This run uses the IHP SG13G2 PDK with a modified .lib file. The gates' delay, capacitance and power values were changed, so the results differ from those of the original IHP SG13G2. The other PDK files (.lef, .gds, wire RC) are unchanged.

[src/rtl/adc_agc_ctrl_if.sv]
// adc_agc_ctrl_if: configuration, sample and gain-control signals of the
// AGC block.
//   master : sample source / channel register block (drives inputs)
//   slave  : adc_agc_ctrl
//   inputs : enable, in (signed sample), valid_in, window, hi_thresh,
//            lo_thresh, hold
//   outputs: gain, gain_valid, locked, state, att
interface adc_agc_ctrl_if #(
  parameter int GAIN_WIDTH = 16
);
  logic                  enable;
  logic signed [7:0]     in;
  logic                  valid_in;
  logic [31:0]           window;
  logic [7:0]            hi_thresh;
  logic [7:0]            lo_thresh;
  logic [15:0]           hold;
  logic [GAIN_WIDTH-1:0] gain;
  logic                  gain_valid;
  logic                  locked;
  logic [1:0]            state;
  logic [1:0]            att;

  modport master (
    output enable, in, valid_in, window, hi_thresh, lo_thresh, hold,
    input  gain, gain_valid, locked, state, att
  );
  modport slave (
    input  enable, in, valid_in, window, hi_thresh, lo_thresh, hold,
    output gain, gain_valid, locked, state, att
  );
endinterface

[src/rtl/adc_agc_ctrl.sv]
// adc_agc_ctrl: automatic gain controller for one ADC channel.
// Tracks the peak |sample| over a window of valid samples, then steps the
// gain word down (-1/8) on overload or up (+1/16, at least 1) on underload,
// clamped to [GAIN_MIN, GAIN_MAX], followed by an optional hold-off.
// Optional feature macro: AGC_ATT_EN -- at a gain limit, step the attenuator
// select instead and restart the gain at GAIN_INIT. Undefined: att = 0.
// Ports:
//   clk    : channel clock
//   resetn : asynchronous active-low reset
//   bus    : adc_agc_ctrl_if.slave (config/sample in, gain/status out)
module adc_agc_ctrl #(
  parameter int          GAIN_WIDTH = 16,
  parameter int unsigned GAIN_MIN   = 32'h0040,
  parameter int unsigned GAIN_MAX   = 32'h4000,
  parameter int unsigned GAIN_INIT  = 32'h0100
) (
  input logic            clk,
  input logic            resetn,
  adc_agc_ctrl_if.slave  bus
);
  localparam int GW = GAIN_WIDTH;
  localparam logic [GW-1:0] P_MIN  = GAIN_MIN[GW-1:0];
  localparam logic [GW-1:0] P_MAX  = GAIN_MAX[GW-1:0];
  localparam logic [GW-1:0] P_INIT = GAIN_INIT[GW-1:0];

  typedef enum logic [1:0] {S_IDLE = 2'd0, S_MEAS = 2'd1, S_ADJ = 2'd2, S_HOLD = 2'd3} state_t;

  state_t        r_state, w_next;
  logic [31:0]   r_count, r_window;
  logic [7:0]    r_hi, r_lo;
  logic [8:0]    r_peak;
  logic [15:0]   r_hold, r_hcnt;
  logic [GW-1:0] r_gain;
  logic          r_gain_valid, r_locked;
  logic [1:0]    w_att, w_att_nxt;

  // 9-bit magnitude so that -128 maps to 128
  logic [8:0] w_in_ext, w_mag;
  assign w_in_ext = {bus.in[7], bus.in};
  assign w_mag    = bus.in[7] ? (9'd0 - w_in_ext) : w_in_ext;

  logic w_win_done, w_hi_hit, w_lo_hit;
  assign w_win_done = (r_count == r_window);
  assign w_hi_hit   = (r_peak > {1'b0, r_hi});
  assign w_lo_hit   = (r_peak < {1'b0, r_lo});

  // gain step candidates
  logic [GW-1:0] w_dec, w_dec_c, w_step, w_inc_c, w_gain_nxt;
  logic [GW:0]   w_inc;
  logic          w_changed;
  assign w_dec   = r_gain - (r_gain >> 3);
  assign w_dec_c = (w_dec < P_MIN) ? P_MIN : w_dec;
  assign w_step  = (r_gain[GW-1:4] == '0) ? {{(GW-1){1'b0}}, 1'b1} : (r_gain >> 4);
  assign w_inc   = {1'b0, r_gain} + {1'b0, w_step};
  assign w_inc_c = (w_inc > {1'b0, P_MAX}) ? P_MAX : w_inc[GW-1:0];

  // hi wins over lo when thresholds are misconfigured (lo > hi)
  always_comb begin
    w_gain_nxt = r_gain;
    w_att_nxt  = w_att;
    if (w_hi_hit) begin
`ifdef AGC_ATT_EN
      if (r_gain == P_MIN) begin
        w_att_nxt  = (w_att == 2'd3) ? 2'd3 : w_att + 2'd1;
        w_gain_nxt = P_INIT;
      end else
`endif
      w_gain_nxt = w_dec_c;
    end else if (w_lo_hit) begin
`ifdef AGC_ATT_EN
      if (r_gain == P_MAX) begin
        w_att_nxt  = (w_att == 2'd0) ? 2'd0 : w_att - 2'd1;
        w_gain_nxt = P_INIT;
      end else
`endif
      w_gain_nxt = w_inc_c;
    end
  end
  assign w_changed = (w_gain_nxt != r_gain) || (w_att_nxt != w_att);

  // FSM: state register
  always_ff @(posedge clk or negedge resetn) begin
    if (!resetn) r_state <= S_IDLE;
    else         r_state <= w_next;
  end

  // FSM: next state
  always_comb begin
    w_next = r_state;
    case (r_state)
      S_IDLE: if (bus.enable) w_next = S_MEAS;
      S_MEAS: if (!bus.enable) w_next = S_IDLE;
              else if (w_win_done) w_next = S_ADJ;
      S_ADJ:  if (!bus.enable) w_next = S_IDLE;
              else if (w_changed && (bus.hold != 16'd0)) w_next = S_HOLD;
              else w_next = S_MEAS;
      S_HOLD: if (!bus.enable) w_next = S_IDLE;
              else if (r_hcnt + 16'd1 == r_hold) w_next = S_MEAS;
      default: w_next = S_IDLE;
    endcase
  end

  // FSM: outputs / datapath controls
  logic w_clr, w_latch, w_accept, w_adjust;
  always_comb begin
    w_clr    = (r_state == S_IDLE);
    // every entry into MEASURE restarts the window with fresh config
    w_latch  = (w_next == S_MEAS) && (r_state != S_MEAS);
    // the sample after count reaches window is not taken; ADJUST follows
    w_accept = (r_state == S_MEAS) && bus.valid_in && !w_win_done;
    w_adjust = (r_state == S_ADJ);
  end

  always_ff @(posedge clk or negedge resetn) begin
    if (!resetn) begin
      r_count  <= '0;
      r_window <= '0;
      r_hi     <= '0;
      r_lo     <= '0;
      r_peak   <= '0;
    end else if (w_latch) begin
      r_count  <= '0;
      r_peak   <= '0;
      r_window <= (bus.window == 32'd0) ? 32'd1 : bus.window;
      r_hi     <= bus.hi_thresh;
      r_lo     <= bus.lo_thresh;
    end else if (w_clr) begin
      r_count  <= '0;
      r_peak   <= '0;
    end else if (w_accept) begin
      r_count  <= r_count + 32'd1;
      if (w_mag > r_peak) r_peak <= w_mag;
    end
  end

  // gain update happens in ADJUST even if enable drops in that cycle
  always_ff @(posedge clk or negedge resetn) begin
    if (!resetn) begin
      r_gain       <= P_INIT;
      r_gain_valid <= 1'b0;
      r_locked     <= 1'b0;
      r_hold       <= '0;
    end else begin
      r_gain_valid <= w_adjust && w_changed;
      if (w_adjust) begin
        r_gain   <= w_gain_nxt;
        r_locked <= !w_hi_hit && !w_lo_hit;
        r_hold   <= bus.hold;
      end
    end
  end

  always_ff @(posedge clk or negedge resetn) begin
    if (!resetn)                r_hcnt <= '0;
    else if (r_state == S_HOLD) r_hcnt <= r_hcnt + 16'd1;
    else                        r_hcnt <= '0;
  end

`ifdef AGC_ATT_EN
  logic [1:0] r_att;
  always_ff @(posedge clk or negedge resetn) begin
    if (!resetn)       r_att <= 2'd0;
    else if (w_adjust) r_att <= w_att_nxt;
  end
  assign w_att = r_att;
`else
  assign w_att = 2'd0;
`endif

  assign bus.gain       = r_gain;
  assign bus.gain_valid = r_gain_valid;
  assign bus.locked     = r_locked;
  assign bus.state      = r_state;
  assign bus.att        = w_att;
endmodule

[src/flat_wrapper.sv]
// flat-port wrapper written by rule: the top's interface ports become plain ports
module adc_agc_ctrl_flat 
#(
  parameter int          GAIN_WIDTH = 16,
  parameter int unsigned GAIN_MIN   = 32'h0040,
  parameter int unsigned GAIN_MAX   = 32'h4000,
  parameter int unsigned GAIN_INIT  = 32'h0100
)
  (clk, resetn, bus_enable, bus_in, bus_valid_in, bus_window, bus_hi_thresh, bus_lo_thresh, bus_hold, bus_gain, bus_gain_valid, bus_locked, bus_state, bus_att);
  adc_agc_ctrl_if #(.GAIN_WIDTH(GAIN_WIDTH)) bus_i ();
  input logic clk;
  input logic resetn;
  input wire logic [$bits(bus_i.enable)-1:0] bus_enable;
  input wire logic [$bits(bus_i.in)-1:0] bus_in;
  input wire logic [$bits(bus_i.valid_in)-1:0] bus_valid_in;
  input wire logic [$bits(bus_i.window)-1:0] bus_window;
  input wire logic [$bits(bus_i.hi_thresh)-1:0] bus_hi_thresh;
  input wire logic [$bits(bus_i.lo_thresh)-1:0] bus_lo_thresh;
  input wire logic [$bits(bus_i.hold)-1:0] bus_hold;
  output wire logic [$bits(bus_i.gain)-1:0] bus_gain;
  output wire logic [$bits(bus_i.gain_valid)-1:0] bus_gain_valid;
  output wire logic [$bits(bus_i.locked)-1:0] bus_locked;
  output wire logic [$bits(bus_i.state)-1:0] bus_state;
  output wire logic [$bits(bus_i.att)-1:0] bus_att;
  assign bus_i.enable = bus_enable;
  assign bus_i.in = bus_in;
  assign bus_i.valid_in = bus_valid_in;
  assign bus_i.window = bus_window;
  assign bus_i.hi_thresh = bus_hi_thresh;
  assign bus_i.lo_thresh = bus_lo_thresh;
  assign bus_i.hold = bus_hold;
  assign bus_gain = bus_i.gain;
  assign bus_gain_valid = bus_i.gain_valid;
  assign bus_locked = bus_i.locked;
  assign bus_state = bus_i.state;
  assign bus_att = bus_i.att;
  adc_agc_ctrl #(.GAIN_WIDTH(GAIN_WIDTH), .GAIN_MIN(GAIN_MIN), .GAIN_MAX(GAIN_MAX), .GAIN_INIT(GAIN_INIT)) u_core (.clk(clk), .resetn(resetn), .bus(bus_i));
endmodule
[config.mk]
export PLATFORM = ihp-sg13g2
export DESIGN_NAME = adc_agc_ctrl_flat
export DESIGN_NICKNAME = d
export VERILOG_FILES = /design/src/rtl/adc_agc_ctrl_if.sv /design/src/rtl/adc_agc_ctrl.sv /design/src/flat_wrapper.sv
export SDC_FILE = /design/constraint.sdc
export NUM_CORES = 1
export LEC_CHECK = 0
export BUFFER_PORTS_ARGS = -buffer_cell sg13g2_buf_2
export CAP_MARGIN = 20
export CORE_MARGIN = 20
export CORE_UTILIZATION = 35
export CTS_BUF_LIST = sg13g2_buf_8
export DETAILED_ROUTE_END_ITERATION = 8
export HOLD_SLACK_MARGIN = 0.1
export LIB_FILES = /design/modified/sg13g2_stdcell_typ_1p20V_25C.lib
export PLACE_DENSITY_LB_ADDON = 0.15
export SLEW_MARGIN = 20
export SYNTH_ARGS = -nofsm -noshare
export SYNTH_HDL_FRONTEND = slang
export SYNTH_SLANG_ARGS = --single-unit
export TNS_END_PERCENT = 10
[constraint.sdc]
create_clock -name clk -period 2.6 [get_ports clk]
set_clock_uncertainty 0.1 [all_clocks]
set_input_delay 0.13 -clock clk [delete_from_list [all_inputs] [get_ports clk]]
set_output_delay 0.13 -clock clk [all_outputs]
set_load 0.005 [all_outputs]
[ihp-sg13g2_excerpts/config.mk]
# Excerpt of ihp-sg13g2/config.mk
# A value set with ?= is a default, which the design's own settings replace.
export DONT_USE_CELLS += \
sg13g2_lgcp_1 \
sg13g2_sighold \
sg13g2_slgcp_1 \
sg13g2_dfrbp_2
export IO_PLACER_V ?= Metal2
export IO_PLACER_H ?= Metal3
export MIN_ROUTING_LAYER    ?= Metal2
export MAX_ROUTING_LAYER    ?= Metal5
[ihp-sg13g2_excerpts/tech.lef]
# Excerpt of ihp-sg13g2/lef/sg13g2_tech.lef
LAYER Metal2
  TYPE ROUTING ;
  DIRECTION VERTICAL ;
  PITCH 0.48 ;
  WIDTH 0.20 ;
END Metal2
LAYER Metal3
  TYPE ROUTING ;
  DIRECTION HORIZONTAL ;
  PITCH 0.42 ;
  WIDTH 0.20 ;
END Metal3
LAYER Metal4
  TYPE ROUTING ;
  DIRECTION VERTICAL ;
  PITCH 0.48 ;
  WIDTH 0.20 ;
END Metal4
LAYER Metal5
  TYPE ROUTING ;
  DIRECTION HORIZONTAL ;
  PITCH 0.42 ;
  WIDTH 0.20 ;
END Metal5
# Excerpt of ihp-sg13g2/lef/sg13g2_stdcell.lef
SITE CoreSite
  CLASS CORE ;
  SIZE 0.48 BY 3.78 ;
END CoreSite
[ihp-sg13g2_excerpts/setRC.tcl]
# Excerpt of ihp-sg13g2/setRC.tcl
# kohm/um and pF/um, for estimates until the routed wires are extracted.
set_layer_rc -layer Metal2 -resistance 2.53519E-03 -capacitance 1.69121E-04
set_layer_rc -layer Metal3 -resistance 1.54329E-03 -capacitance 1.82832E-04
set_layer_rc -layer Metal4 -resistance 6.31424E-04 -capacitance 1.66454E-04
set_layer_rc -layer Metal5 -resistance 6.84051E-04 -capacitance 8.57431E-05
set_wire_rc -signal -resistance 2.07259E-03 -capacitance 1.73072E-04
set_wire_rc -clock -resistance 2.48603E-03 -capacitance 1.44812E-04
[ihp-sg13g2_excerpts/modified/cells.lib]
/* modified .lib: these are not the original PDK's values */
/* Excerpt of the modified library that the flow read. Cells: for some kinds of gate, the type with
   the most instances after synthesis. It also covers part of the worst setup path after layout.
   Some of that path's arcs have their delay table, with only the index points near the path's slews
   and loads. Where several tables fit an arc's edges, the slowest sets its delay; tables that set
   no delay on this path are left out. Further tables are examples, with their first few index
   points only. Everything else is left out. */
/* /design/modified/sg13g2_stdcell_typ_1p20V_25C.lib (modified) */
library (sg13g2_stdcell_typ_1p20V_25C) {
  delay_model : table_lookup;
  capacitive_load_unit (1,pf);
  leakage_power_unit : "1pW";
  time_unit : "1ns";
  voltage_unit : "1V";
  nom_voltage : 1.2;
  power_lut_template (POWER_7x7ds1) {
    variable_1 : input_transition_time;
    variable_2 : total_output_net_capacitance;
  }
  lu_table_template (TIMING_DELAY_7x7ds1) {
    variable_1 : input_net_transition;
    variable_2 : total_output_net_capacitance;
  }
  power_lut_template (passive_POWER_7x1ds1) {
    variable_1 : input_transition_time;
  }
  cell (sg13g2_a21oi_1) {
    area : 9.072;
    cell_leakage_power : 127.069;
    pin (Y) {
      direction : "output";
      function : "!((A1*A2)+B1)";
    }
    pin (A1) {
      direction : "input";
      capacitance : 0.00334545;
    }
    pin (A2) {
      direction : "input";
      capacitance : 0.00338493;
    }
    pin (B1) {
      direction : "input";
      capacitance : 0.0031949;
    }
  }
  cell (sg13g2_a221oi_1) {
    area : 14.5152;
    pin (Y) {
      direction : "output";
      function : "!((A1*A2)+(B1*B2)+C1)";
      timing () {
        related_pin : "B1";
        timing_sense : negative_unate;
        timing_type : combinational;
        when : "(A1 * !A2 * B2 * !C1)";
        cell_fall (TIMING_DELAY_7x7ds1) {
          index_1 ("0.0186, 0.0966");
          index_2 ("0.001, 0.0234, 0.039");
          values ( \
            "0.0297042, 0.091353, 0.133235", \
            "0.0502029, 0.118864, 0.161034" \
          );
        }
      }
    }
    pin (A1) {
      direction : "input";
      capacitance : 0.00329287;
    }
    pin (A2) {
      direction : "input";
      capacitance : 0.00333274;
    }
    pin (B1) {
      direction : "input";
      capacitance : 0.00324623;
    }
    pin (B2) {
      direction : "input";
      capacitance : 0.00335285;
    }
    pin (C1) {
      direction : "input";
      capacitance : 0.00317005;
    }
  }
  cell (sg13g2_and2_1) {
    area : 9.072;
    cell_leakage_power : 260.083;
    pin (X) {
      direction : "output";
      function : "(A*B)";
      timing () {
        related_pin : "A";
        timing_sense : positive_unate;
        timing_type : combinational;
        cell_rise (TIMING_DELAY_7x7ds1) {
          index_1 ("0.0186, 0.0966");
          index_2 ("0.001, 0.0234");
          values ( \
            "0.0384525, 0.0783476", \
            "0.0571226, 0.0975821" \
          );
        }
      }
    }
    pin (A) {
      direction : "input";
      capacitance : 0.00287309;
    }
    pin (B) {
      direction : "input";
      capacitance : 0.00286582;
    }
  }
  cell (sg13g2_buf_1) {
    area : 7.2576;
    cell_leakage_power : 127.968;
    pin (X) {
      direction : "output";
      function : "A";
      timing () {
        related_pin : "A";
        timing_sense : positive_unate;
        timing_type : combinational;
        cell_rise (TIMING_DELAY_7x7ds1) {
          index_1 ("0.0186, 0.0966, 0.174");
          index_2 ("0.0234, 0.039, 0.0648, 0.108");
          values ( \
            "0.0714953, 0.0985124, 0.143108, 0.217601", \
            "0.0925214, 0.119582, 0.164108, 0.238715", \
            "0.105883, 0.132893, 0.177493, 0.252" \
          );
        }
      }
    }
    pin (A) {
      direction : "input";
      capacitance : 0.00194652;
    }
  }
  cell (sg13g2_dfrbpq_1) {
    area : 48.9888;
    cell_leakage_power : 709.617;
    pin (Q) {
      direction : "output";
      function : "IQ";
      timing () {
        related_pin : "CLK";
        timing_sense : non_unate;
        timing_type : rising_edge;
        cell_rise (TIMING_DELAY_7x7ds1) {
          index_1 ("0.0186, 0.0966");
          index_2 ("0.0234, 0.039");
          values ( \
            "0.21934, 0.262223", \
            "0.257105, 0.300103" \
          );
        }
      }
    }
    pin (CLK) {
      direction : "input";
      capacitance : 0.00221574;
      internal_power () {
        rise_power (passive_POWER_7x1ds1) {
          index_1 ("0.0186, 0.0966, 0.174");
          values ( \
            "0.0131457, 0.012686, 0.0127174" \
          );
        }
      }
    }
    pin (D) {
      direction : "input";
      capacitance : 0.0011357;
    }
    pin (RESET_B) {
      direction : "input";
      capacitance : 0.00406933;
    }
    ff (IQ,IQN) {
      clear : "RESET_B'";
      clocked_on : "CLK";
      next_state : "D";
    }
  }
  cell (sg13g2_inv_1) {
    area : 5.4432;
    cell_leakage_power : 137.977;
    pin (Y) {
      direction : "output";
      function : "!(A)";
      timing () {
        related_pin : "A";
        timing_sense : negative_unate;
        timing_type : combinational;
        cell_rise (TIMING_DELAY_7x7ds1) {
          index_1 ("0.0186, 0.0966, 0.174");
          index_2 ("0.001, 0.0234, 0.039");
          values ( \
            "0.0135727, 0.056032, 0.0845704", \
            "0.02629, 0.0840701, 0.113746", \
            "0.0326431, 0.10628, 0.139416" \
          );
        }
      }
    }
    pin (A) {
      direction : "input";
      capacitance : 0.00255203;
    }
  }
  cell (sg13g2_mux2_1) {
    area : 18.144;
    cell_leakage_power : 315.314;
    pin (X) {
      direction : "output";
      function : "(!S*A0)+(S*A1)";
      timing () {
        related_pin : "S";
        timing_sense : negative_unate;
        timing_type : combinational;
        when : "(A0 * !A1)";
        cell_fall (TIMING_DELAY_7x7ds1) {
          index_1 ("0.0186, 0.0966, 0.174");
          index_2 ("0.001, 0.0234, 0.039");
          values ( \
            "0.137221, 0.202637, 0.238403", \
            "0.170272, 0.235617, 0.271504", \
            "0.191333, 0.256561, 0.292595" \
          );
        }
      }
      internal_power () {
        related_pin : "S";
        rise_power (POWER_7x7ds1) {
          index_1 ("0.0186, 0.0966, 0.174");
          index_2 ("0.001, 0.0234, 0.039");
          values ( \
            "0.0119813, 0.0124837, 0.01252", \
            "0.0118608, 0.0123377, 0.0124148", \
            "0.0118196, 0.012203, 0.0122844" \
          );
        }
      }
    }
    pin (A0) {
      direction : "input";
      capacitance : 0.0025303;
    }
    pin (A1) {
      direction : "input";
      capacitance : 0.002625;
    }
    pin (S) {
      direction : "input";
      capacitance : 0.00459578;
    }
  }
  cell (sg13g2_nand2_1) {
    area : 7.2576;
    cell_leakage_power : 134.868;
    pin (Y) {
      direction : "output";
      function : "!(A*B)";
    }
    pin (A) {
      direction : "input";
      capacitance : 0.00331882;
    }
    pin (B) {
      direction : "input";
      capacitance : 0.00342484;
    }
  }
  cell (sg13g2_nand3_1) {
    area : 9.072;
    pin (Y) {
      direction : "output";
      function : "!(A*B*C)";
      timing () {
        related_pin : "A";
        timing_sense : negative_unate;
        timing_type : combinational;
        cell_fall (TIMING_DELAY_7x7ds1) {
          index_1 ("0.0186, 0.0966, 0.174");
          index_2 ("0.001, 0.0234");
          values ( \
            "0.0333865, 0.136985", \
            "0.0527597, 0.164982", \
            "0.0650812, 0.19177" \
          );
        }
      }
    }
    pin (A) {
      direction : "input";
      capacitance : 0.00331174;
    }
    pin (B) {
      direction : "input";
      capacitance : 0.00346091;
    }
    pin (C) {
      direction : "input";
      capacitance : 0.00342605;
    }
  }
  cell (sg13g2_nor2_1) {
    area : 7.2576;
    cell_leakage_power : 185.749;
    pin (Y) {
      direction : "output";
      function : "!(A+B)";
    }
    pin (A) {
      direction : "input";
      capacitance : 0.00301027;
    }
    pin (B) {
      direction : "input";
      capacitance : 0.00288987;
    }
  }
  cell (sg13g2_nor4_1) {
    area : 10.8864;
    pin (Y) {
      direction : "output";
      function : "!(A+B+C+D)";
      timing () {
        related_pin : "A";
        timing_sense : negative_unate;
        timing_type : combinational;
        cell_rise (TIMING_DELAY_7x7ds1) {
          index_1 ("0.0186, 0.0966");
          index_2 ("0.001, 0.0234");
          values ( \
            "0.0787916, 0.260169", \
            "0.0959895, 0.277898" \
          );
        }
      }
    }
    pin (A) {
      direction : "input";
      capacitance : 0.00295688;
    }
    pin (B) {
      direction : "input";
      capacitance : 0.00297297;
    }
    pin (C) {
      direction : "input";
      capacitance : 0.00294261;
    }
    pin (D) {
      direction : "input";
      capacitance : 0.00280426;
    }
  }
  cell (sg13g2_o21ai_1) {
    area : 9.072;
    cell_leakage_power : 154.501;
    pin (Y) {
      direction : "output";
      function : "!((A1+A2)*B1)";
      timing () {
        related_pin : "B1";
        timing_sense : negative_unate;
        timing_type : combinational;
        when : "(!A1 * A2)";
        cell_rise (TIMING_DELAY_7x7ds1) {
          index_1 ("0.0186, 0.0966");
          index_2 ("0.001, 0.0234, 0.039");
          values ( \
            "0.0165131, 0.0654337, 0.0983751", \
            "0.031495, 0.0927713, 0.126429" \
          );
        }
      }
    }
    pin (A1) {
      direction : "input";
      capacitance : 0.00286582;
    }
    pin (A2) {
      direction : "input";
      capacitance : 0.00283951;
    }
    pin (B1) {
      direction : "input";
      capacitance : 0.00272819;
    }
  }
  cell (sg13g2_or2_1) {
    area : 9.072;
    cell_leakage_power : 137.874;
    pin (X) {
      direction : "output";
      function : "(A+B)";
    }
    pin (A) {
      direction : "input";
      capacitance : 0.00246875;
    }
    pin (B) {
      direction : "input";
      capacitance : 0.00229712;
    }
  }
  cell (sg13g2_or4_1) {
    area : 14.5152;
    pin (X) {
      direction : "output";
      function : "(A+B+C+D)";
      timing () {
        related_pin : "D";
        timing_sense : positive_unate;
        timing_type : combinational;
        cell_fall (TIMING_DELAY_7x7ds1) {
          index_1 ("0.0186, 0.0966");
          index_2 ("0.001, 0.0234");
          values ( \
            "0.0985019, 0.159207", \
            "0.116603, 0.177556" \
          );
        }
      }
    }
    pin (A) {
      direction : "input";
      capacitance : 0.00258785;
    }
    pin (B) {
      direction : "input";
      capacitance : 0.00249715;
    }
    pin (C) {
      direction : "input";
      capacitance : 0.00246439;
    }
    pin (D) {
      direction : "input";
      capacitance : 0.00238229;
    }
  }
  cell (sg13g2_tielo) {
    area : 7.2576;
    cell_leakage_power : 64.7898;
    pin (L_LO) {
      direction : "output";
      function : "0";
    }
  }
  cell (sg13g2_xnor2_1) {
    area : 14.5152;
    cell_leakage_power : 338.895;
    pin (Y) {
      direction : "output";
      function : "!(A^B)";
      timing () {
        related_pin : "B";
        timing_sense : non_unate;
        timing_type : combinational;
        cell_fall (TIMING_DELAY_7x7ds1) {
          index_1 ("0.0186, 0.0966");
          index_2 ("0.001, 0.0234, 0.039");
          values ( \
            "0.0404677, 0.132936, 0.195047", \
            "0.0655047, 0.16836, 0.231298" \
          );
        }
      }
      internal_power () {
        related_pin : "B";
        rise_power (POWER_7x7ds1) {
          index_1 ("0.0186, 0.0966");
          index_2 ("0.001, 0.0234");
          values ( \
            "0.00835239, 0.00831768", \
            "0.00799834, 0.00816388" \
          );
        }
      }
    }
    pin (A) {
      direction : "input";
      capacitance : 0.00528448;
    }
    pin (B) {
      direction : "input";
      capacitance : 0.00478301;
    }
  }
}
The following results are with the modified .lib, not the original.
* Word-level counts from Yosys, hierarchy flattened
Cells that the tools add are included.
** Word-level totals
- Register bits :: 141
- Output and inout port bits :: 22
** Operators by class
- Add/sub/neg operators :: 5
- Magnitude comparators :: 5
- Eq/ne operators :: 8
- Muxes and demuxes :: 23
- Reductions and logical operators :: 16
** Operator list (count)
- $mux W32 :: 4
- $mux W16 :: 5
- $mux W9 :: 5
- $add A32 B1 Y32 const B :: 1
- $eq A32 B32 Y1 :: 1
- $logic_not A32 Y1 :: 1
- $add A16 B16 Y17 :: 1
- $gt A17 B15 Y1 const B :: 1
- $add A16 B1 Y16 const B :: 1
- $eq A16 B16 Y1 :: 1
- $lt A16 B7 Y1 const B :: 1
- $ne A16 B16 Y1 :: 1
- $reduce_bool A16 Y1 :: 1
- $sub A16 B13 Y16 :: 1
- $mux W2 :: 7
- $logic_not A12 Y1 :: 1
- $mux W12 :: 1
- $gt A9 B8 Y1 :: 1
- $gt A9 B9 Y1 :: 1
- $lt A9 B8 Y1 :: 1
- $sub A1 B8 Y9 const A :: 1
- $pmux W2 S4 :: 1
- $logic_and A1 B1 Y1 :: 6
- $reduce_bool A3 Y1 :: 2
- other kinds (6) :: 10

* Depth between registers and ports, before layout
- Depth in word-level cells :: 16
- Mapped depth :: 22
- Mapped depth without buffers :: 13

* Worst setup path before layout
OpenSTA, ideal clock, no wires.
- Path type :: reg2reg
- Start :: register u_core.r_gain[9], in the netlist u_core.bus.gain[9]
- End :: register u_core.r_lo[4]
- Arrival time :: 1.714 ns
- Required time :: 2.380 ns
- Slack :: 0.666 ns
- Stages on the path, launching flop included :: 22
- Path buffers :: 8
- Path through :: dfrbpq_1 > buf_4 > nor4_2 > nand4_1 > buf_2 > a221oi_1 > buf_2 > or2_1 > buf_2 > mux2_1 > nand4_1 > nor4_1 > a21o_1 > buf_4 > a221oi_1 > o21ai_1 > nand3_1 > o21ai_1 > buf_4 > buf_16 > buf_16 > mux2_1
** Between the ends
- Word-level cells in the longest chain between the ends :: 14
- Elaborated cells between the ends (all ways) :: 17
** Ends and longest elaborated chain
- start, declared :: RTL line adc_agc_ctrl.sv:33 : logic [GW-1:0] r_gain;
- start signal, assigned :: RTL line adc_agc_ctrl.sv:146 : r_gain <= w_gain_nxt;
- $logic_not A12 Y1 :: RTL line adc_agc_ctrl.sv:53 : assign w_step = (r_gain[GW-1:4] == '0) ? {{(GW-1){1'b0}}, 1'b1} : (r_gain >> 4);
- $mux W12 :: RTL line adc_agc_ctrl.sv:53
- $add A16 B16 Y17 :: RTL line adc_agc_ctrl.sv:54 : assign w_inc = {1'b0, r_gain} + {1'b0, w_step};
- $gt A17 B15 Y1 :: RTL line adc_agc_ctrl.sv:55 : assign w_inc_c = (w_inc > {1'b0, P_MAX}) ? P_MAX : w_inc[GW-1:0];
- $mux W16 :: RTL line adc_agc_ctrl.sv:55
- $mux W16 :: RTL line adc_agc_ctrl.sv:69 : end else if (w_lo_hit) begin
- $mux W16 :: RTL line adc_agc_ctrl.sv:61 : if (w_hi_hit) begin
- $ne A16 B16 Y1 (*) :: RTL line adc_agc_ctrl.sv:79 : assign w_changed = (w_gain_nxt != r_gain) || (w_att_nxt != w_att);
- $logic_and A1 B1 Y1 (*) :: RTL line adc_agc_ctrl.sv:95 : else if (w_changed && (bus.hold != 16'd0)) w_next = S_HOLD;
- $mux W2 (*) :: RTL line adc_agc_ctrl.sv:95
- $mux W2 (*) :: RTL line adc_agc_ctrl.sv:94 : S_ADJ: if (!bus.enable) w_next = S_IDLE;
- $pmux W2 S4 (*) :: RTL line adc_agc_ctrl.sv:90 : case (r_state)
- $eq A2 B1 Y1 (*) :: RTL line adc_agc_ctrl.sv:108 : w_latch = (w_next == S_MEAS) && (r_state != S_MEAS);
- $logic_and A1 B1 Y1 (*) :: RTL line adc_agc_ctrl.sv:108
- end signal, assigned :: RTL line adc_agc_ctrl.sv:126 : r_lo <= bus.lo_thresh;
- end, declared :: RTL line adc_agc_ctrl.sv:30 : logic [7:0] r_hi, r_lo;
Mark *: on every way between the ends. The rest lies on a longest branch, timed or not.
A chain may end at the register's enable or synchronous reset.

* Final worst setup path
- Start :: register u_core.r_gain[7], in the netlist u_core.bus.gain[7]
- End :: register u_core.r_window[28]
** Between the ends
- Word-level cells in the longest chain between the ends :: 14
- Elaborated cells between the ends (all ways) :: 17
** Ends and longest elaborated chain
- $logic_not A12 Y1 :: RTL line adc_agc_ctrl.sv:53
- $mux W12 :: RTL line adc_agc_ctrl.sv:53
- $add A16 B16 Y17 :: RTL line adc_agc_ctrl.sv:54
- $gt A17 B15 Y1 :: RTL line adc_agc_ctrl.sv:55
- $mux W16 :: RTL line adc_agc_ctrl.sv:55
- $mux W16 :: RTL line adc_agc_ctrl.sv:69
- $mux W16 :: RTL line adc_agc_ctrl.sv:61
- $ne A16 B16 Y1 (*) :: RTL line adc_agc_ctrl.sv:79
- $logic_and A1 B1 Y1 (*) :: RTL line adc_agc_ctrl.sv:95
- $mux W2 (*) :: RTL line adc_agc_ctrl.sv:95
- $mux W2 (*) :: RTL line adc_agc_ctrl.sv:94
- $pmux W2 S4 (*) :: RTL line adc_agc_ctrl.sv:90
- $eq A2 B1 Y1 (*) :: RTL line adc_agc_ctrl.sv:108
- $logic_and A1 B1 Y1 (*) :: RTL line adc_agc_ctrl.sv:108
- end signal, assigned :: RTL line adc_agc_ctrl.sv:124 : r_window <= (bus.window == 32'd0) ? 32'd1 : bus.window;
- end, declared :: RTL line adc_agc_ctrl.sv:29 : logic [31:0] r_count, r_window;
Marks and branches as above.

* The excerpt's cells in the synthesized netlist
** Instances and area
- dfrbpq_1 :: count 140, total area 6858.4 um2
- nor2_1 :: count 107, total area 776.6 um2
- o21ai_1 :: count 104, total area 943.5 um2
- a21oi_1 :: count 97, total area 880.0 um2
- xnor2_1 :: count 85, total area 1233.8 um2
- buf_1 :: count 85, total area 616.9 um2
- nand2_1 :: count 85, total area 616.9 um2
- mux2_1 :: count 78, total area 1415.2 um2
- nand3_1 :: count 48, total area 435.5 um2
- inv_1 :: count 48, total area 261.3 um2
- a221oi_1 :: count 36, total area 522.5 um2
- nor4_1 :: count 28, total area 304.8 um2
- or2_1 :: count 26, total area 235.9 um2
- and2_1 :: count 25, total area 226.8 um2
- or4_1 :: count 14, total area 203.2 um2
- tielo :: count 1, total area 7.3 um2
- other types (23) :: count 327, total area 3814.7 um2
- all cells :: count 1334, total area 19353.2 um2

* Worst setup path after layout, arc by arc
With extracted wires. A load is pins plus wire; the timer also models wire resistance, so a delay can differ from the table's value at that load.
** Start of the path
- Path type :: reg2reg
- Clock arrival at the launching flip-flop :: 0.1638 ns
** Arc by arc
- dfrbpq_1 :: timing arc CLK -> Q, edges rise -> rise, wire delay to the input 0.0000 ns, input slew 0.0167 ns, fanout 7, load 0.0326 pF, arc delay 0.2433 ns
- buf_1 :: timing arc A -> X, edges rise -> rise, wire delay to the input 0.0006 ns, input slew 0.1360 ns, fanout 8, load 0.0445 pF, arc delay 0.1353 ns
- buf_1 :: timing arc A -> X, edges rise -> rise, wire delay to the input 0.0010 ns, input slew 0.1156 ns, fanout 7, load 0.0314 pF, arc delay 0.1095 ns
- buf_1 :: timing arc A -> X, edges rise -> rise, wire delay to the input 0.0003 ns, input slew 0.0830 ns, fanout 5, load 0.0251 pF, arc delay 0.0914 ns
- nor2_1 :: timing arc B -> Y, edges rise -> fall, wire delay to the input 0.0002 ns, input slew 0.0673 ns, fanout 1, load 0.0040 pF, arc delay 0.0302 ns
- or4_1 :: timing arc D -> X, edges fall -> fall, wire delay to the input 0.0000 ns, input slew 0.0262 ns, fanout 5, load 0.0192 pF, arc delay 0.1495 ns
- nor2_1 :: timing arc B -> Y, edges fall -> rise, wire delay to the input 0.0002 ns, input slew 0.0680 ns, fanout 2, load 0.0106 pF, arc delay 0.0746 ns
- a221oi_1 :: timing arc B1 -> Y, edges rise -> fall, wire delay to the input 0.0001 ns, input slew 0.0732 ns, fanout 5, load 0.0228 pF, arc delay 0.1087 ns
- a22oi_1 :: timing arc B1 -> Y, edges fall -> rise, wire delay to the input 0.0005 ns, input slew 0.1102 ns, fanout 2, load 0.0092 pF, arc delay 0.0926 ns
- xnor2_1 :: timing arc B -> Y, edges rise -> fall, wire delay to the input 0.0001 ns, input slew 0.0790 ns, fanout 1, load 0.0052 pF, arc delay 0.0788 ns
- nor4_1 :: timing arc A -> Y, edges fall -> rise, wire delay to the input 0.0001 ns, input slew 0.0584 ns, fanout 2, load 0.0135 pF, arc delay 0.1886 ns
- a21o_2 :: timing arc A1 -> X, edges rise -> rise, wire delay to the input 0.0002 ns, input slew 0.1878 ns, fanout 7, load 0.0381 pF, arc delay 0.1422 ns
- buf_1 :: timing arc A -> X, edges rise -> rise, wire delay to the input 0.0008 ns, input slew 0.0614 ns, fanout 7, load 0.0334 pF, arc delay 0.0999 ns
- nor2_1 :: timing arc B -> Y, edges rise -> fall, wire delay to the input 0.0006 ns, input slew 0.0878 ns, fanout 1, load 0.0036 pF, arc delay 0.0336 ns
- o21ai_1 :: timing arc B1 -> Y, edges fall -> rise, wire delay to the input 0.0000 ns, input slew 0.0214 ns, fanout 1, load 0.0048 pF, arc delay 0.0253 ns
- nand3_1 :: timing arc A -> Y, edges rise -> fall, wire delay to the input 0.0000 ns, input slew 0.0530 ns, fanout 3, load 0.0133 pF, arc delay 0.1010 ns
- o21ai_1 :: timing arc A1 -> Y, edges fall -> rise, wire delay to the input 0.0002 ns, input slew 0.1003 ns, fanout 2, load 0.0126 pF, arc delay 0.1132 ns
- buf_2 :: timing arc A -> X, edges rise -> rise, wire delay to the input 0.0002 ns, input slew 0.0990 ns, fanout 6, load 0.0429 pF, arc delay 0.0983 ns
- buf_1 :: timing arc A -> X, edges rise -> rise, wire delay to the input 0.0005 ns, input slew 0.0601 ns, fanout 8, load 0.0468 pF, arc delay 0.1229 ns
- mux2_1 :: timing arc S -> X, edges rise -> fall, wire delay to the input 0.0005 ns, input slew 0.1211 ns, fanout 1, load 0.0017 pF, arc delay 0.1789 ns
** End of the path
- Arrival time :: 2.3878 ns
- Required time :: 2.5501 ns
- Slack :: 0.1624 ns

The following results are with the modified .lib, not the original.
==> impl_metrics.env <==
export IMPL_synth_top_cells_by_area="dfrbpq_1, mux2_1, xnor2_1, o21ai_1, a21oi_1"
export IMPL_ff_latch_area_um2=6860
export IMPL_cap_viol_max_count=0
export IMPL_final_cell_area_um2=22600
export IMPL_port_buffers=95
export IMPL_ys_types=39
export IMPL_fp_row_count=61
export IMPL_cts_sinks=140
export IMPL_clkTransAtPathRegs_ns=0.02
export IMPL_r2r_end="u_core.r_window[28]$_DFFE_PN0P_"
export IMPL_gr_total_overflow=0
export IMPL_post_route_period_util=0.938
export IMPL_slew_headroom=0.815
export IMPL_synth_cells=1334
export IMPL_worstPathRequired_ns=2.55
export IMPL_antenna_cells=0
export IMPL_ir_drop_uv=6710
export IMPL_r2r_setup_slack_ns=0.16
export IMPL_dp_cells=1445
export IMPL_clkLatencyLatePin_ns=0.17
export IMPL_synth_area_um2=19400
export IMPL_grt_start_max_net_pins=17
export IMPL_ys_flop_type="dfrbpq_1"
export IMPL_cp_num_buf_inv=6
export IMPL_drv_fanout=1
export IMPL_final_cells=1596
export IMPL_dp_hpwl_mm=36.3
export IMPL_power_w=0.00749
export IMPL_crit_family="buffers and inverters"
export IMPL_htreeDepth=5
export IMPL_status="finished, violations left"
export IMPL_finalNetCount=1662
export IMPL_holdCritPathClass="in -> reg"
export IMPL_cpPeakStageDelay_ns=0.24
export IMPL_via_per_inst=6.43
export IMPL_routed_wl_mm=46.4
export IMPL_slowest_stage="dfrbpq_1"
export IMPL_die_area_um2=75700
export IMPL_start_util=0.358
export IMPL_grt_pass1_vias=10500
export IMPL_p_leak_nw=2420
export IMPL_synth_common_cells="dfrbpq_1, nor2_1, o21ai_1, a21oi_1"
export IMPL_yosysWarningCount=1
export IMPL_critPathLaunchType="flop"
export IMPL_globalplace_congestion=0.523
export IMPL_ctsLongestPathBuffers=3
export IMPL_antenna_found_initial=0
export IMPL_io_pins=98
export IMPL_cts_tree="built"
export IMPL_core_area_um2=54100
export IMPL_synth_seq_cells=140
export IMPL_grtUsageTotal=0.0786
export IMPL_clockRootBuffer="buf_8"
export IMPL_fmax_mhz=410
export IMPL_drtIter0Drc=492
export IMPL_violations="fanout limit"
export IMPL_min_from="bus_in[4]"
export IMPL_wl_per_cell_um=29.1
export IMPL_fp_dieH_um=275
export IMPL_ant_nets=0
export IMPL_multiInputGateArea_um2=11000
export IMPL_placed_area_um2=20000
export IMPL_r2r_start="u_core.bus.gain[7]$_DFFE_PN0P_"
export IMPL_yosysTopAreaCellShare=0.354
export IMPL_hold_depth=4
export IMPL_crit_arrival_ns=2.39
export IMPL_hold_viol_final=0
export IMPL_r2r_cells=19
export IMPL_die_x_um=275
export IMPL_drv_slew=0
export IMPL_final_core_util=0.417
export IMPL_setup_viol=0
export IMPL_fill_cells=3390
export IMPL_finalCriticalPeriod_ns=2.44
export IMPL_drc_errors=0
export IMPL_vias=10300
export IMPL_min_to="u_core.r_peak[4]$_DFFE_PN0P_"
export IMPL_crit_chain="buf_1, buf_1, buf_1, nor2_1, or4_1, nor2_1, a221oi_1, a22oi_1, xnor2_1, nor4_1, a21o_2, buf_1, nor2_1, o21ai_1, nand3_1, o21ai_1, buf_2, buf_1, mux2_1"
export IMPL_yosys_area_top_type="dfrbpq_1"
export IMPL_yosysSeqAreaShare=0.354
export IMPL_drive_gt1_frac=0.108
export IMPL_criticalPathCategory="reg -> reg"
export IMPL_grt_pass1_wl_mm=70.8
export IMPL_cp_common_cell="buf_1"
export IMPL_tightestPinTransition_ns=0.464
export IMPL_critPathLaunch="u_core.bus.gain[7]$_DFFE_PN0P_"
export IMPL_cts_made_buffers=49
export IMPL_n_tap_cell=0
export IMPL_drt_first_pass_iters=5
export IMPL_syn2layout_area_growth_pct=16.7
export IMPL_crit_fanout=8
export IMPL_powerDensity_nw_per_um2=332
export IMPL_cp_end_kind="flop"
export IMPL_yosysMostFrequentCell="dfrbpq_1"
export IMPL_avgSynthCellArea_um2=14.5
-- layout by cell type, fill, tap and decap left out, drive strengths merged --
| master | synthesis | routed |
|---|---|---|
| a21o | 18 | 18 |
| a21oi | 98 | 98 |
| a221oi | 36 | 36 |
| a22oi | 27 | 27 |
| and2 | 25 | 25 |
| and3 | 16 | 16 |
| and4 | 9 | 9 |
| buf | 126 | 304 |
| dfrbpq | 140 | 140 |
| dlygate4sd3 | 0 | 71 |
| inv | 48 | 60 |
| mux2 | 78 | 78 |
| nand2 | 86 | 86 |
| nand2b | 48 | 48 |
| nand3 | 48 | 48 |
| nand3b | 14 | 14 |
| nand4 | 34 | 34 |
| nor2 | 108 | 108 |
| nor2b | 35 | 35 |
| nor3 | 35 | 35 |
| nor4 | 29 | 29 |
| o21ai | 104 | 104 |
| or2 | 26 | 26 |
| or3 | 18 | 18 |
| or4 | 14 | 14 |
| tielo | 1 | 2 |
| xnor2 | 85 | 85 |
| xor2 | 28 | 28 |
-- stage by stage --
step	setup WS (ns)	hold slack, ns	TNS (ns)
after global placement	0.0612	0.160	0
after CTS	0.0693	0.102	0
after global routing	-0.00301	0.105	-0.00465
after floorplan	0.666	0.0993	0
final	0.162	0.111	0
after detailed placement	0.0678	0.160	0
-- sequential cells by signal (all words and copies together) (netlist names) --
name	flops
u_core.r_hi	8
u_core.r_peak	8
u_core.bus.gain_valid	1
u_core.r_hold	16
u_core.bus.gain	16
u_core.r_window	32
u_core.r_lo	8
u_core.bus.state	2
u_core.bus.locked	1
u_core.r_count	32
u_core.r_hcnt	16
-- power by group --
| part | total [W] | internal (W) | switching (W) |
|---|---|---|---|
| Combinational | 0.00156 | 0.000780 | 0.000782 |
| Clock | 0.00199 | 0.00133 | 0.000657 |
| Sequential | 0.00394 | 0.00381 | 0.000126 |
-- per-layer routing --
layer | part of all wire | vias up | GRT usage | wire length, um
Metal3 | 0.45 | 212 | 0.130 | 21000
Metal5 | 0.00058 | - | 0 | 27
Metal4 | 0.029 | 5 | 0.00130 | 1370
Metal2 | 0.52 | 4762 | 0.189 | 24000
Metal1 | - | 5288 | - | -
-- logic make-up (layout without fill, tap and decap cells) --
family	count (synthesis)	after routing	synth area share
buffers and inverters	174	435	0.0775
muxes	78	78	0.0731
DFF	140	140	0.354
AOI/OAI and AO/OA	283	283	0.149
other	1	2	0.000375
and+or+nand+nor	545	545	0.261
xor gates and xnor gates	113	113	0.0848
-- layout make-up --
cell class / count / area share
clock buffers: 49 / 0.0512
clock inverters: 12 / 0.00289
inverters: 48 / 0.0116
multi-input cells: 1019 / 0.488
flip-flops and latches: 140 / 0.304
tie cells: 2 / 0.000643
repair buffers: 326 / 0.142
-- repair_timing --
action                     4_1_cts  5_1_grt
hold endpoints to repair        75        0
hold buffers                    71        0
setup buffers                    0       19
gates resized for setup          0        5
setup endpoints to repair        0       58
-- how the worst max path moves through the flow --
stage | slack (ns) | endpoint | cells past startpoint
floorplan | 0.67 | u_core.r_lo[4]$_DFFE_PN0P_ | 21
global placement | 0.06 | u_core.r_window[27]$_DFFE_PN0P_ | 16
detailed placement | 0.07 | u_core.r_window[25]$_DFFE_PN0P_ | 16
CTS | 0.07 | u_core.r_window[25]$_DFFE_PN0P_ | 16
global route | -0.003 | u_core.r_window[24]$_DFFE_PN0P_ | 17
finish | 0.16 | u_core.r_window[28]$_DFFE_PN0P_ | 19
-- worst reg2reg max path: cells and delay by family (launching register included) --
| kind | cells | stage delay, ns |
|---|---|---|
| simple gates | 6 | 0.57 |
| mux | 1 | 0.18 |
| xor+xnor | 1 | 0.08 |
| flops | 1 | 0.24 |
| buf+inv | 6 | 0.66 |
| compound gates | 5 | 0.48 |
(Power assumes the default switching activity.)
